`src/rtl/s_vector_ctrl_if.sv`:
```
// Signal bundle for the S coefficient-vector controller: load stream, fetch
// stream, status and the split read/write RAM port.
interface s_vector_ctrl_if #(
  parameter int word_size   = 16,
  parameter int num_vectors = 8,
  parameter int max_degree  = 10
);
  localparam int vw = $clog2(num_vectors);
  localparam int cw = $clog2(max_degree) + 1;

  logic                   ld_start;
  logic [vw-1:0]          ld_vector;
  logic [cw-1:0]          ld_degree;
  logic [word_size-1:0]   ld_data;
  logic                   ld_valid;
  logic                   ld_ready;
  logic                   ld_done;
  logic                   ld_err;

  logic                   fe_start;
  logic [vw-1:0]          fe_vector;
  logic [word_size-1:0]   fe_coef;
  logic                   fe_coef_valid;
  logic                   fe_last;
  logic [cw-1:0]          fe_degree;
  logic                   fe_done;
  logic                   fe_err;

  logic [num_vectors-1:0] vec_loaded;

  logic [word_size-1:0]   ram_data;
  logic [vw-1:0]          ram_wr_vector_addr;
  logic [cw-1:0]          ram_wr_coef_addr;
  logic                   ram_wr_en;
  logic [vw-1:0]          ram_rd_vector_addr;
  logic [cw-1:0]          ram_rd_coef_addr;
  logic                   ram_re_en;
  logic [word_size-1:0]   ram_q;
  logic                   ram_q_en;
  logic                   ram_wr_suc;

  modport slave (
    input  ld_start, ld_vector, ld_degree, ld_data, ld_valid,
    output ld_ready, ld_done, ld_err,
    input  fe_start, fe_vector,
    output fe_coef, fe_coef_valid, fe_last, fe_degree, fe_done, fe_err,
    output vec_loaded,
    output ram_data, ram_wr_vector_addr, ram_wr_coef_addr, ram_wr_en,
    output ram_rd_vector_addr, ram_rd_coef_addr, ram_re_en,
    input  ram_q, ram_q_en, ram_wr_suc
  );

  modport master (
    output ld_start, ld_vector, ld_degree, ld_data, ld_valid,
    input  ld_ready, ld_done, ld_err,
    output fe_start, fe_vector,
    input  fe_coef, fe_coef_valid, fe_last, fe_degree, fe_done, fe_err,
    input  vec_loaded,
    input  ram_data, ram_wr_vector_addr, ram_wr_coef_addr, ram_wr_en,
    input  ram_rd_vector_addr, ram_rd_coef_addr, ram_re_en,
    output ram_q, ram_q_en, ram_wr_suc
  );
endinterface

```
`src/rtl/s_vector_ctrl.sv`:
```
// S coefficient-vector RAM sequencer: streaming loader, highest-degree-first
// fetcher for Horner evaluation, and per-vector valid/degree bookkeeping.
//
// state   | meaning
// L_IDLE  | loader waiting for ld_start
// L_LOAD  | accepting beats k=0..d, one RAM write per beat
// L_FLUSH | waiting for the acknowledge of the final write
// L_DONE  | vector committed: valid flag and degree recorded
// F_IDLE  | fetcher waiting for fe_start
// F_ISSUE | one-cycle RAM read of coefficient k
// F_WAIT  | waiting for read data
// F_DONE  | last coefficient (k=0) on fe_coef
module s_vector_ctrl #(
  parameter int num_vectors = 8,
  parameter int max_degree  = 10
) (
  input logic            clk,
  input logic            rst,
  s_vector_ctrl_if.slave bus
);
  localparam int vw = $clog2(num_vectors);
  localparam int cw = $clog2(max_degree) + 1;

  typedef enum logic [1:0] {L_IDLE, L_LOAD, L_FLUSH, L_DONE} l_state_t;
  typedef enum logic [1:0] {F_IDLE, F_ISSUE, F_WAIT, F_DONE} f_state_t;

  l_state_t      l_state, l_state_nxt;
  f_state_t      f_state, f_state_nxt;

  logic [vw-1:0] l_vec;
  logic [cw-1:0] l_deg;
  logic [cw-1:0] l_k;
  logic [cw-1:0] l_acks;
  logic [vw-1:0] f_vec;
  logic [cw-1:0] f_k, f_k_nxt;
  logic [cw-1:0] deg_tbl [num_vectors];

  logic beat;
  logic ld_accept, ld_reject;
  logic fe_accept, fe_reject;
  logic coef_take;
  logic fe_busy_on_ld, ld_busy_on_fe, ld_claims_fe;
  logic ld_cmd_ok, fe_cmd_ok;

  // ---------------- loader ----------------
  always_comb begin
    l_state_nxt   = l_state;
    ld_accept     = 1'b0;
    ld_reject     = 1'b0;
    beat          = bus.ld_valid && bus.ld_ready;
    fe_busy_on_ld = (f_state != F_IDLE) && (f_vec == bus.ld_vector);
    ld_cmd_ok     = (int'(bus.ld_vector) < num_vectors) &&
                    (int'(bus.ld_degree) <= max_degree) && !fe_busy_on_ld;
    case (l_state)
      L_IDLE: begin
        if (bus.ld_start) begin
          if (ld_cmd_ok) begin
            ld_accept   = 1'b1;
            l_state_nxt = L_LOAD;
          end else begin
            ld_reject = 1'b1;
          end
        end
      end
      L_LOAD: begin
        if (beat && (l_k == l_deg)) l_state_nxt = L_FLUSH;
      end
      L_FLUSH: begin
        // earlier writes may still be acknowledging; only the (d+1)-th ack commits
        if (bus.ram_wr_suc && (l_acks == l_deg)) l_state_nxt = L_DONE;
      end
      L_DONE:  l_state_nxt = L_IDLE;
      default: l_state_nxt = L_IDLE;
    endcase
  end

  always_ff @(posedge clk or posedge rst) begin
    if (rst) begin
      l_state                <= L_IDLE;
      l_vec                  <= '0;
      l_deg                  <= '0;
      l_k                    <= '0;
      l_acks                 <= '0;
      bus.ld_ready           <= 1'b0;
      bus.ld_done            <= 1'b0;
      bus.ld_err             <= 1'b0;
      bus.ram_wr_en          <= 1'b0;
      bus.ram_wr_vector_addr <= '0;
      bus.ram_wr_coef_addr   <= '0;
      bus.ram_data           <= '0;
      bus.vec_loaded         <= '0;
      for (int i = 0; i < num_vectors; i++) deg_tbl[i] <= '0;
    end else begin
      l_state       <= l_state_nxt;
      bus.ld_ready  <= (l_state_nxt == L_LOAD);
      bus.ld_done   <= (l_state_nxt == L_DONE);
      bus.ld_err    <= ld_reject;
      bus.ram_wr_en <= beat;
      if (ld_accept) begin
        l_vec                          <= bus.ld_vector;
        l_deg                          <= bus.ld_degree;
        l_k                            <= '0;
        l_acks                         <= '0;
        bus.vec_loaded[bus.ld_vector]  <= 1'b0;
      end
      if (beat) begin
        bus.ram_wr_vector_addr <= l_vec;
        bus.ram_wr_coef_addr   <= l_k;
        bus.ram_data           <= bus.ld_data;
        l_k                    <= l_k + cw'(1);
      end
      if (bus.ram_wr_suc && ((l_state == L_LOAD) || (l_state == L_FLUSH)))
        l_acks <= l_acks + cw'(1);
      if ((l_state == L_FLUSH) && (l_state_nxt == L_DONE)) begin
        bus.vec_loaded[l_vec] <= 1'b1;
        deg_tbl[l_vec]        <= l_deg;
      end
    end
  end

  // ---------------- fetcher ----------------
  always_comb begin
    f_state_nxt   = f_state;
    f_k_nxt       = f_k;
    fe_accept     = 1'b0;
    fe_reject     = 1'b0;
    coef_take     = 1'b0;
    ld_busy_on_fe = (l_state != L_IDLE) && (l_vec == bus.fe_vector);
    // a load starting this very cycle on the same vector wins the collision
    ld_claims_fe  = ld_accept && (bus.ld_vector == bus.fe_vector);
    fe_cmd_ok     = (int'(bus.fe_vector) < num_vectors) && bus.vec_loaded[bus.fe_vector] &&
                    !ld_busy_on_fe && !ld_claims_fe;
    case (f_state)
      F_IDLE: begin
        if (bus.fe_start) begin
          if (fe_cmd_ok) begin
            fe_accept   = 1'b1;
            f_k_nxt     = deg_tbl[bus.fe_vector];
            f_state_nxt = F_ISSUE;
          end else begin
            fe_reject = 1'b1;
          end
        end
      end
      F_ISSUE: f_state_nxt = F_WAIT;
      F_WAIT: begin
        if (bus.ram_q_en) begin
          coef_take = 1'b1;
          if (f_k != '0) begin
            f_k_nxt     = f_k - cw'(1);
            f_state_nxt = F_ISSUE;
          end else begin
            f_state_nxt = F_DONE;
          end
        end
      end
      F_DONE:  f_state_nxt = F_IDLE;
      default: f_state_nxt = F_IDLE;
    endcase
  end

  always_ff @(posedge clk or posedge rst) begin
    if (rst) begin
      f_state                <= F_IDLE;
      f_vec                  <= '0;
      f_k                    <= '0;
      bus.fe_coef            <= '0;
      bus.fe_coef_valid      <= 1'b0;
      bus.fe_last            <= 1'b0;
      bus.fe_degree          <= '0;
      bus.fe_done            <= 1'b0;
      bus.fe_err             <= 1'b0;
      bus.ram_re_en          <= 1'b0;
      bus.ram_rd_vector_addr <= '0;
      bus.ram_rd_coef_addr   <= '0;
    end else begin
      f_state           <= f_state_nxt;
      f_k               <= f_k_nxt;
      bus.fe_err        <= fe_reject;
      bus.fe_done       <= (f_state_nxt == F_DONE);
      bus.fe_coef_valid <= coef_take;
      bus.fe_last       <= coef_take && (f_k == '0);
      bus.ram_re_en     <= (f_state_nxt == F_ISSUE);
      if (coef_take) bus.fe_coef <= bus.ram_q;
      if (fe_accept) begin
        f_vec         <= bus.fe_vector;
        bus.fe_degree <= deg_tbl[bus.fe_vector];
      end
      if (f_state_nxt == F_ISSUE) begin
        bus.ram_rd_vector_addr <= fe_accept ? bus.fe_vector : f_vec;
        bus.ram_rd_coef_addr   <= f_k_nxt;
      end
    end
  end
endmodule

```
`src/flat_wrapper.sv`:
```
// flat-port wrapper written by rule: the top's interface ports become plain ports
module s_vector_ctrl_flat 
#(
  parameter int num_vectors = 8,
  parameter int max_degree  = 10
)
  (clk, rst, bus_ld_start, bus_ld_vector, bus_ld_degree, bus_ld_data, bus_ld_valid, bus_ld_ready, bus_ld_done, bus_ld_err, bus_fe_start, bus_fe_vector, bus_fe_coef, bus_fe_coef_valid, bus_fe_last, bus_fe_degree, bus_fe_done, bus_fe_err, bus_vec_loaded, bus_ram_data, bus_ram_wr_vector_addr, bus_ram_wr_coef_addr, bus_ram_wr_en, bus_ram_rd_vector_addr, bus_ram_rd_coef_addr, bus_ram_re_en, bus_ram_q, bus_ram_q_en, bus_ram_wr_suc);
  s_vector_ctrl_if #(.num_vectors(num_vectors), .max_degree(max_degree)) bus_i ();
  input logic clk;
  input logic rst;
  input wire logic [$bits(bus_i.ld_start)-1:0] bus_ld_start;
  input wire logic [$bits(bus_i.ld_vector)-1:0] bus_ld_vector;
  input wire logic [$bits(bus_i.ld_degree)-1:0] bus_ld_degree;
  input wire logic [$bits(bus_i.ld_data)-1:0] bus_ld_data;
  input wire logic [$bits(bus_i.ld_valid)-1:0] bus_ld_valid;
  output wire logic [$bits(bus_i.ld_ready)-1:0] bus_ld_ready;
  output wire logic [$bits(bus_i.ld_done)-1:0] bus_ld_done;
  output wire logic [$bits(bus_i.ld_err)-1:0] bus_ld_err;
  input wire logic [$bits(bus_i.fe_start)-1:0] bus_fe_start;
  input wire logic [$bits(bus_i.fe_vector)-1:0] bus_fe_vector;
  output wire logic [$bits(bus_i.fe_coef)-1:0] bus_fe_coef;
  output wire logic [$bits(bus_i.fe_coef_valid)-1:0] bus_fe_coef_valid;
  output wire logic [$bits(bus_i.fe_last)-1:0] bus_fe_last;
  output wire logic [$bits(bus_i.fe_degree)-1:0] bus_fe_degree;
  output wire logic [$bits(bus_i.fe_done)-1:0] bus_fe_done;
  output wire logic [$bits(bus_i.fe_err)-1:0] bus_fe_err;
  output wire logic [$bits(bus_i.vec_loaded)-1:0] bus_vec_loaded;
  output wire logic [$bits(bus_i.ram_data)-1:0] bus_ram_data;
  output wire logic [$bits(bus_i.ram_wr_vector_addr)-1:0] bus_ram_wr_vector_addr;
  output wire logic [$bits(bus_i.ram_wr_coef_addr)-1:0] bus_ram_wr_coef_addr;
  output wire logic [$bits(bus_i.ram_wr_en)-1:0] bus_ram_wr_en;
  output wire logic [$bits(bus_i.ram_rd_vector_addr)-1:0] bus_ram_rd_vector_addr;
  output wire logic [$bits(bus_i.ram_rd_coef_addr)-1:0] bus_ram_rd_coef_addr;
  output wire logic [$bits(bus_i.ram_re_en)-1:0] bus_ram_re_en;
  input wire logic [$bits(bus_i.ram_q)-1:0] bus_ram_q;
  input wire logic [$bits(bus_i.ram_q_en)-1:0] bus_ram_q_en;
  input wire logic [$bits(bus_i.ram_wr_suc)-1:0] bus_ram_wr_suc;
  assign bus_i.ld_start = bus_ld_start;
  assign bus_i.ld_vector = bus_ld_vector;
  assign bus_i.ld_degree = bus_ld_degree;
  assign bus_i.ld_data = bus_ld_data;
  assign bus_i.ld_valid = bus_ld_valid;
  assign bus_ld_ready = bus_i.ld_ready;
  assign bus_ld_done = bus_i.ld_done;
  assign bus_ld_err = bus_i.ld_err;
  assign bus_i.fe_start = bus_fe_start;
  assign bus_i.fe_vector = bus_fe_vector;
  assign bus_fe_coef = bus_i.fe_coef;
  assign bus_fe_coef_valid = bus_i.fe_coef_valid;
  assign bus_fe_last = bus_i.fe_last;
  assign bus_fe_degree = bus_i.fe_degree;
  assign bus_fe_done = bus_i.fe_done;
  assign bus_fe_err = bus_i.fe_err;
  assign bus_vec_loaded = bus_i.vec_loaded;
  assign bus_ram_data = bus_i.ram_data;
  assign bus_ram_wr_vector_addr = bus_i.ram_wr_vector_addr;
  assign bus_ram_wr_coef_addr = bus_i.ram_wr_coef_addr;
  assign bus_ram_wr_en = bus_i.ram_wr_en;
  assign bus_ram_rd_vector_addr = bus_i.ram_rd_vector_addr;
  assign bus_ram_rd_coef_addr = bus_i.ram_rd_coef_addr;
  assign bus_ram_re_en = bus_i.ram_re_en;
  assign bus_i.ram_q = bus_ram_q;
  assign bus_i.ram_q_en = bus_ram_q_en;
  assign bus_i.ram_wr_suc = bus_ram_wr_suc;
  s_vector_ctrl #(.num_vectors(num_vectors), .max_degree(max_degree)) u_core (.clk(clk), .rst(rst), .bus(bus_i));
endmodule
```
`config.mk`:
```
export PLATFORM = ihp-sg13g2
export DESIGN_NAME = s_vector_ctrl_flat
export DESIGN_NICKNAME = d
export VERILOG_FILES = /design/src/rtl/s_vector_ctrl_if.sv /design/src/rtl/s_vector_ctrl.sv /design/src/flat_wrapper.sv
export SDC_FILE = /design/constraint.sdc
export NUM_CORES = 1
export LEC_CHECK = 0
export ABC_AREA = 0
export BUFFER_PORTS_ARGS = -buffer_cell sg13g2_buf_2
export CORE_ASPECT_RATIO = 0.7
export CORE_MARGIN = 20
export CORE_UTILIZATION = 25
export CTS_BUF_LIST = sg13g2_buf_4 sg13g2_buf_8 sg13g2_buf_16
export DETAILED_ROUTE_END_ITERATION = 16
export HOLD_SLACK_MARGIN = 0.05
export PLACE_DENSITY = 0.49
export SLEW_MARGIN = 15
export SYNTH_ARGS = -nofsm -noshare
export SYNTH_HDL_FRONTEND = slang
export SYNTH_SLANG_ARGS = --single-unit
```
`constraint.sdc`:
```
create_clock -name clk -period 4.6 [get_ports clk]
set_input_delay 0.92 -clock clk [delete_from_list [all_inputs] [get_ports clk]]
set_output_delay 0.92 -clock clk [all_outputs]
set_load 0.01 [all_outputs]
```
==> impl_metrics.yaml, run 1 <==
detailed_routing:
  firstDrtPassIters: 4
  avgViaCountPerCell: 6.26
  wire_per_inst_um: 35.9
  totalWireLength_um: 24600
  drt-initial-drc-count: 161
  drtAntennaViolNets: 0
  drc: 0
  dr_total_vias: 4291
finish:
  layout.cells.non_filler: 685
  antenna_cells: 0
  layout_commonest_cell: "dfrbpq_1"
  drive_above_1_share: 0.253
  final_core_utilization: 0.315
  final_area_um2: 14000
  most-common-layout-cells: "dfrbpq_1, buf_2, mux2_1"
  fin_nets: 726
  syn2layout_area_growth_pct: 22.1
worst_setup_path:
  crit_start: "bus_fe_vector[2]"
  cp.required_ns: 4.85
  r2r-end: "u_core.bus.ram_rd_vector_addr[2]"
  endpoint: "u_core.bus.ram_rd_vector_addr[2]"
  path_max_fanout: 7
  arrival_ns: 2.57
  reg2reg_slack_ns: 2.88
  r2r_cells: 6
  rr_startpoint: "u_core.l_state[0]"
  cp-start-kind: "input port"
  crit_type: "input port to register"
  endpoint_kind: "register"
placed_design:
  postPlaceCellArea_um2: 12400
  gp_congestion: 0.557
  placed_cells: 625
  port_buffers: 119
  place_ws_ns: 1.91
  hpwlAfterDp_um: 18700
yosys:
  synth_nets: 549
  avgSynthCellArea_um2: 23.0
  ys.flop_type: "dfrbpq_1"
  ys_ff_latch: 139
  synthesis.area_um2: 11500
  syn-instance-count: 499
  ys_top_cells_by_area: "dfrbpq_1, mux2_1, mux4_1"
  yosys_warnings: 1
  yosysSeqAreaShare: 0.594
  yosysTopAreaCell: "dfrbpq_1"
  ys_types: 35
  synth_top_area_frac: 0.594
global_routing:
  grt_max_degree: 17
  antenna_found_initial: 0
  grt_usage: 0.0501
  gr-total-overflow: 0
  grt_pass1_vias: 4712
  grt_pass1_wl_um: 36500
timing:
  rsz0062_at_grt: "no"
  fmax_mhz: 431
  finalClockSkew_ns: 0.00489
  fin_tns_setup_ns: 0
  finalCritPeriodShare: 0.505
  layout_min_cycle_time_ns: 2.32
  worst_pin_slew_ns: 0.533
  fin_ws_ns: 2.28
  maxSlewViolCount: 0
  setup_viol: 0
  finalHoldViolations: 0
  relSlewSlack: 0.788
  drv_fanout: 1
  hold_slack_ns: 0.296
power:
  ir_drop_mv: 3.89
  p_per_area_nw_per_um2: 321
  finalPower_mw: 4.49
  p_leak_nw: 2000
clock_tree:
  clk_pin_slew_ns: 0.02
  clock_latency_ns: 0.37
  cts-root-buf: "buf_8"
  cts_resized: 0
  cts_tree: "done"
  htree_levels: 5
  clock-sinks: 139
  hold_buffers: 0
  numCtsBuffers: 49
  post-cts-setup-buffers: 0
  clock_path_buffers: 3
worst_hold_path:
  hp-class: "register to register"
  min_path_cells: 2
die:
  taps: 0
  die_x_um: 296
  io_pins: 120
  core_um2: 44400
  die-height_um: 219
  die-area_um2: 64800
  rows: 46
  start_util: 0.258
flow_run:
  maxCapViolations: 0
status:
  status: "finished with violations"
  violations: "fanout limit"
-- where the power goes --
group	switching, mW	internal [mW]	total (mW)
combinational	0.374	0.397	0.771
sequential	0.150	2.08	2.23
clock	0.449	1.04	1.49
total	0.973	3.51	4.49
-- sequential cells by signal (all words and copies together) (netlist names), 2 cells and up --
| register | cells |
|---|---|
| u_core.deg_tbl | 40 |
| u_core.bus.fe_coef | 16 |
| u_core.bus.ram_data | 16 |
| u_core.bus.vec_loaded | 8 |
| u_core.bus.fe_degree | 5 |
| u_core.bus.ram_rd_coef_addr | 5 |
| u_core.bus.ram_wr_coef_addr | 5 |
| u_core.f_k | 5 |
| u_core.l_acks | 5 |
| u_core.l_deg | 5 |
| u_core.l_k | 5 |
| u_core.bus.ram_rd_vector_addr | 3 |
| u_core.bus.ram_wr_vector_addr | 3 |
| u_core.f_vec | 3 |
| u_core.l_vec | 3 |
| u_core.f_state | 2 |
| u_core.l_state | 2 |
-- how the worst min path moves through the flow --
stage / from / to
2_1_floorplan: u_core.bus.ram_rd_coef_addr[2] / u_core.bus.ram_rd_coef_addr[2]
3_3_place_gp: u_core.bus.ram_wr_vector_addr[2] / u_core.bus.ram_wr_vector_addr[2]
3_5_place_dp: u_core.bus.ram_wr_vector_addr[2] / u_core.bus.ram_wr_vector_addr[2]
4_1_cts: u_core.bus.ram_wr_vector_addr[2] / u_core.bus.ram_wr_vector_addr[2]
5_1_grt: u_core.bus.ram_wr_vector_addr[2] / u_core.bus.ram_wr_vector_addr[2]
6_report: u_core.bus.ram_wr_vector_addr[2] / u_core.bus.ram_wr_vector_addr[2]
-- cells in the mapped netlist, types with 3 or more instances --
| cell type | n |
|---|---|
| buf_8 | 3 |
| a21o_1 | 4 |
| xor2_1 | 19 |
| nand2_1 | 33 |
| nand3_1 | 10 |
| inv_1 | 21 |
| nand4_1 | 5 |
| buf_4 | 4 |
| xnor2_1 | 3 |
| o21ai_1 | 37 |
| and3_1 | 5 |
| buf_1 | 23 |
| a22oi_1 | 3 |
| buf_2 | 3 |
| nor2_1 | 17 |
| dfrbpq_1 | 139 |
| nor2b_1 | 6 |
| mux2_1 | 102 |
| nor3_1 | 6 |
| or2_1 | 7 |
| a21oi_1 | 7 |
| nand2b_1 | 11 |
| and2_1 | 6 |
| mux4_1 | 10 |
-- critical path, stage by stage --
cell     delay, ns
buf_2         0.10
buf_1         0.22
xor2_1        0.14
nor3_2        0.11
nand4_1       0.23
and3_1        0.17
o21ai_1       0.43
mux2_1        0.26
-- per-layer routing --
metal   GRT usage  wire length, um  up-vias
Metal5          0                0        -
Metal2      0.116            12700     2029
Metal4  0.0000668              187        0
Metal3     0.0873            11700       39
Metal1          -                -     2223
-- kinds of logic after synthesis --
group                  after synthesis  synth area share
buffers and inverters               57            0.0477
flip-flops                         139             0.594
AND/OR/NAND/NOR                    116            0.0907
AO/OA/AOI/OAI                       53            0.0446
XOR/XNOR                            22            0.0279
multiplexers                       112             0.195
-- cell type report --
class	instances	area, um^2
fillers	2844	30400
flip-flops and latches	139	6810
multi-input cells	303	4100
clock buffers	49	1500
repair buffers	161	1380
inverters	22	132
clock inverters	11	59.9
Power figures use the tool's default switching activity.
==> run 2, diff against run 1 <==
Settings changed: ABC_AREA 0 to 1.
Clock period 4.6 ns to 2.4 ns, I/O delays scaled along.
==> impl_metrics.yaml, run 2 <==
detailed_routing:
  avgViaCountPerCell: 5.83
  dr_total_vias: 5062
  drt-initial-drc-count: 120
  firstDrtPassIters: 4
  totalWireLength_um: 25200
  drtAntennaViolNets: 0
  wire_per_inst_um: 29.0
  drc: 0
die:
  core_um2: 46000
  die_x_um: 300
  rows: 47
  die-area_um2: 66400
  die-height_um: 222
  taps: 0
  io_pins: 120
  start_util: 0.256
clock_tree:
  clock_path_buffers: 3
  clk_pin_slew_ns: 0.03
  numCtsBuffers: 49
  cts_tree: "done"
  post-cts-setup-buffers: 0
  htree_levels: 5
  clock_latency_ns: 0.37
  hold_buffers: 0
  cts_resized: 0
  clock-sinks: 139
  cts-root-buf: "buf_8"
yosys:
  yosys_warnings: 1
  ys_top_cells_by_count: "dfrbpq_1, nand2_1, o21ai_1"
  ys_top_cells_by_area: "dfrbpq_1, nand2_1, o21ai_1"
  ys_ff_latch: 139
  ys_types: 30
  avgSynthCellArea_um2: 17.7
  synthesis.area_um2: 11800
  synth_nets: 717
  yosysSeqAreaShare: 0.577
  synth_top_area_frac: 0.577
  yosysMostFrequentCell: "dfrbpq_1"
  ys.flop_type: "dfrbpq_1"
  yosysTopAreaCell: "dfrbpq_1"
  syn-instance-count: 667
timing:
  setup_viol: 0
  worst_pin_slew_ns: 0.354
  drv_fanout: 1
  finalClockSkew_ns: 0.00775
  relSlewSlack: 0.859
  rsz0062_at_grt: "no"
  finalHoldViolations: 0
  layout_min_cycle_time_ns: 1.65
  fmax_mhz: 604
  fin_tns_setup_ns: 0
  finalCritPeriodShare: 0.689
  maxSlewViolCount: 0
worst_setup_path:
  endpoint_kind: "register"
  path_max_fanout: 8
  arrival_ns: 1.89
  rr_startpoint: "u_core.l_vec[2]"
  crit_top_cell: "nand2_1"
  cp.required_ns: 2.63
  cp-start-kind: "input port"
  crit_start: "bus_fe_vector[1]"
  crit_type: "input port to register"
  critPathSlowestCell: "nand3_1"
  cpPeakStageDelay_ns: 0.32
  crit_chain: "buf_2 > inv_4 > nand2_1 > nand3_1 > nand2_1 > nand2_1 > nand2_1 > nor2b_2 > nand3_1 > nand2_2 > nand2_2 > inv_4 > buf_1 > nand2_1 > o21ai_1"
finish:
  largest_register_ffs: 40
  layout_commonest_cell: "dfrbpq_1"
  reg_top3: "u_core.deg_tbl (40), u_core.bus.fe_coef (16), u_core.bus.ram_data (16)"
  regMostFlops: "u_core.deg_tbl"
  most-common-layout-cells: "dfrbpq_1, nand2_1, buf_2"
  antenna_cells: 0
  final_area_um2: 14400
  fin_nets: 910
  syn2layout_area_growth_pct: 21.7
  drive_above_1_share: 0.227
global_routing:
  use_metal4: 0
  grt_max_degree: 17
  grt_pass1_wl_um: 38600
  grt-busiest-layer: "Metal2"
  grt_usage: 0.0506
  antenna_found_initial: 0
  grtUsagemetal2: 0.119
  grt.metal3_usage: 0.0870
  grt_pass1_vias: 5496
  gr-total-overflow: 0
status:
  status: "finished with violations"
  violations: "fanout limit"
placed_design:
  hpwlAfterDp_um: 19600
  port_buffers: 119
  gp_congestion: 0.463
  postPlaceCellArea_um2: 12800
power:
  finalPower_mw: 9.04
  ir_drop_mv: 11.3
  p_leak_nw: 2060
  p_per_area_nw_per_um2: 630
flow_run:
  maxCapViolations: 0
worst_hold_path:
  hp-class: "register to register"
  worstHoldStart: "u_core.bus.ram_wr_coef_addr[0]"
[run 2: changes by cell type after synthesis, moves of 15 or more]
| cell | before | now |
|---|---|---|
| mux2_1 | 102 | 32 |
| a21oi_1 | 7 | 27 |
| nand2_1 | 33 | 124 |
| nand2_2 | 0 | 15 |
| o21ai_1 | 37 | 91 |
| nand3_1 | 10 | 31 |
| inv_1 | 21 | 59 |
[run 2: worst paths after layout]
| kind | end | depth (start not counted) | slack, ns |
|---|---|---|---|
| min reg2reg | u_core.bus.ram_wr_coef_addr[0] | 2 | 0.29 |
| min in group asynchronous | u_core.bus.fe_coef[7] | 2 | 0.39 |
| max reg2reg | u_core.bus.ram_rd_vector_addr[0] | 12 | 0.75 |
| min | u_core.bus.ram_wr_coef_addr[0] | 2 | 0.29 |
| max in group asynchronous | u_core.f_k[2] | 5 | 1.34 |
| max | u_core.bus.ram_rd_vector_addr[0] | 15 | 0.75 |
[run 2: final cells by class]
type	count	area, um^2
fill	3067	31700
sequential	139	6810
multi-input combinational	425	4060
timing repair buffer	179	1530
clock buffer	49	1500
inverter	66	392
clock inverter	11	59.9
[run 2: per-stage QoR]
stage               instances   util  worst slack, ns  hold slack, ns
detailed placement        809  0.278            0.351           0.279
CTS                       869  0.312            0.750           0.276
finish                    869  0.312            0.745           0.285
global placement          809  0.278            0.340           0.275
floorplan                 667      -            0.500           0.265
global route              869  0.312            0.571           0.266
[run 2: critical path: cells and delay by family]
family	cells	cell delay, ns
simple gates	10	0.97
compound gates	1	0.05
buf+inv	4	0.39
[run 2: report_power, final]
group | internal [mW] | total, mW | switching (mW)
sequential | 4.17 | 4.48 | 0.314
combinational | 0.782 | 1.73 | 0.946
clock | 1.99 | 2.83 | 0.845
total | 6.94 | 9.04 | 2.10
[run 2: metal layers]
metal,up-vias,wire [um]
Metal5,-,0
Metal4,0,209
Metal3,39,11600
Metal2,2343,13300
Metal1,2680,-
[run 2: cells by family after synthesis]
family,after synthesis,synth area share
multiplexers,32,0.0492
AND/OR/NAND/NOR,245,0.170
XOR/XNOR,21,0.0258
buffers and inverters,103,0.0785
flip-flops,139,0.577
AO/OA/AOI/OAI,127,0.0995
==> run 3, diff against run 2 <==
Settings changed: ABC_AREA 1 to 0.
Clock period 2.4 ns to 1.7 ns, I/O delays scaled along.
==> impl_metrics.yaml, run 3 (synthesis results as in run 1) <==
detailed_routing:
  firstDrtPassIters: 4
  avgViaCountPerCell: 6.14
  wire_per_inst_um: 35.3
  route.metal3.wl_um: 12700
  drtAntennaViolNets: 0
  metal4_length_um: 288
  totalWireLength_um: 25000
  drt-initial-drc-count: 174
  metal2_length_um: 12000
  dr_total_vias: 4356
  drc: 0
timing:
  relSlewSlack: 0.895
  finalCritPeriodShare: 0.881
  fmax_mhz: 668
  fin_ws_ns: 0.202
  maxSlewViolCount: 0
  finalClockSkew_ns: 0.0119
  hold_slack_ns: 0.141
  finalHoldViolations: 0
  worst_pin_slew_ns: 0.263
  setup_viol: 0
  rsz0062_at_grt: "no"
  layout_min_cycle_time_ns: 1.50
  drv_fanout: 1
worst_setup_path:
  cp-start-kind: "register"
  arrival_ns: 1.74
  endpoint_kind: "register"
  path_max_fanout: 6
  crit_type: "register to register"
  cp.required_ns: 1.94
finish:
  drive_above_1_share: 0.267
  layout.cells.non_filler: 709
  syn2layout_area_growth_pct: 24.2
  largest_register_ffs: 40
  fin_nets: 750
  most-common-layout-cells: "dfrbpq_1, buf_2, mux2_1"
  layout_commonest_cell: "dfrbpq_1"
  reg_top3: "u_core.deg_tbl (40), u_core.bus.fe_coef (16), u_core.bus.ram_data (16)"
  regMostFlops: "u_core.deg_tbl"
  antenna_cells: 0
global_routing:
  grt_usage: 0.0509
  grt_max_degree: 17
  gr-total-overflow: 0
  antenna_found_initial: 0
  grt_pass1_vias: 4821
  grt_pass1_wl_um: 37200
power:
  p_sw_mw: 2.63
  share_comb_of_total_power: 0.175
  p_per_area_nw_per_um2: 855
  p_leak_nw: 1990
  finalPower_mw: 12.2
  swShare: 0.216
  internal_power_mw: 9.53
  ir_drop_mv: 8.39
  pwr-share-clk: 0.329
  seq_power_share: 0.496
clock_tree:
  clock_path_buffers: 3
  clock_latency_ns: 0.37
  cts-root-buf: "buf_8"
  clock-sinks: 139
  numCtsBuffers: 49
  htree_levels: 5
  hold_buffers: 0
  cts_resized: 0
  cts_tree: "done"
  clk_pin_slew_ns: 0.03
  post-cts-setup-buffers: 0
placed_design:
  place_ws_ns: -0.0282
  gp_congestion: 0.566
  hpwlAfterDp_um: 19700
  port_buffers: 119
  placed_cells: 649
flow_run:
  maxCapViolations: 0
die:
  io_pins: 120
  rows: 46
  start_util: 0.258
  die-height_um: 219
  core_um2: 44400
  taps: 0
  die_x_um: 296
  die-area_um2: 64800
worst_hold_path:
  hp-class: "input port to register"
status:
  status: "finished with violations"
  violations: "fanout limit"
[run 3: cell count changes in the layout (fill, tap and decap cells not counted), moves of 20 or more]
| cell | change |
|---|---|
| inv_1 | -38 |
| a21oi_1 | -20 |
| nand3_1 | -21 |
| nand2_1 | -91 |
| mux2_1 | +70 |
| o21ai_1 | -54 |
[run 3: cell type report]
| cell class | instances | area [um^2] |
|---|---|---|
| flip-flops and latches | 139 | 6810 |
| clock buffers | 49 | 1500 |
| inverters | 22 | 138 |
| fillers | 2838 | 30200 |
| multi-input cells | 303 | 4100 |
| clock inverters | 11 | 59.9 |
| repair buffers | 185 | 1610 |
[run 3: worst max-delay path, cell delays in order, from the launching register on]
cell and delay (ns):
dfrbpq_1 0.21, nor2b_1 0.18, nand2_1 0.09, nor2_1 0.07, nand4_1 0.15, nor2_1 0.16, and2_1 0.29, mux2_1 0.22
[run 3: metrics by stage]
| step | TNS (ns) | instance area (um^2) | utilization |
|---|---|---|---|
| finish | 0 | 14200 | 0.320 |
| CTS | 0 | 14200 | 0.320 |
| global route | 0 | 14200 | 0.320 |
| floorplan | 0 | 11500 | - |
| detailed placement | -0.105 | 12700 | 0.285 |
| global placement | 0 | 12700 | 0.285 |
[run 3: power groups by stage]
stage / combinational, mW / sequential, mW / clock, mW
3_3_place_gp: 2.13 / 6.06 / 0
5_1_grt: 2.33 / 6.14 / 4.21
3_5_place_dp: 2.15 / 6.09 / 0
2_1_floorplan: 1.28 / 6.02 / 0
6_report: 2.12 / 6.04 / 4.00
4_1_cts: 2.17 / 6.06 / 4.05
[run 3: path summary, 6_finish.rpt]
check	from	end	slack [ns]	cells past startpoint
hold / removal	bus_ld_start	u_core.bus.ld_err	0.14	3
max in group asynchronous	rst	u_core.deg_tbl[1]	0.98	4
setup reg to reg	u_core.l_state[1]	u_core.deg_tbl[38]	0.20	7
hold reg to reg	u_core.bus.ram_rd_coef_addr[2]	u_core.bus.ram_rd_coef_addr[2]	0.29	2
min in group asynchronous	rst	u_core.l_state[1]	0.38	3
setup / recovery	u_core.l_state[1]	u_core.deg_tbl[38]	0.20	7
[run 3: per-layer routing]
metal   vias up  part of all wire  track usage
Metal3       68              0.51       0.0937
Metal5        -           0.00056            0
Metal1     2273                 -            -
Metal2     2009              0.48        0.111
Metal4        6             0.012     0.000534
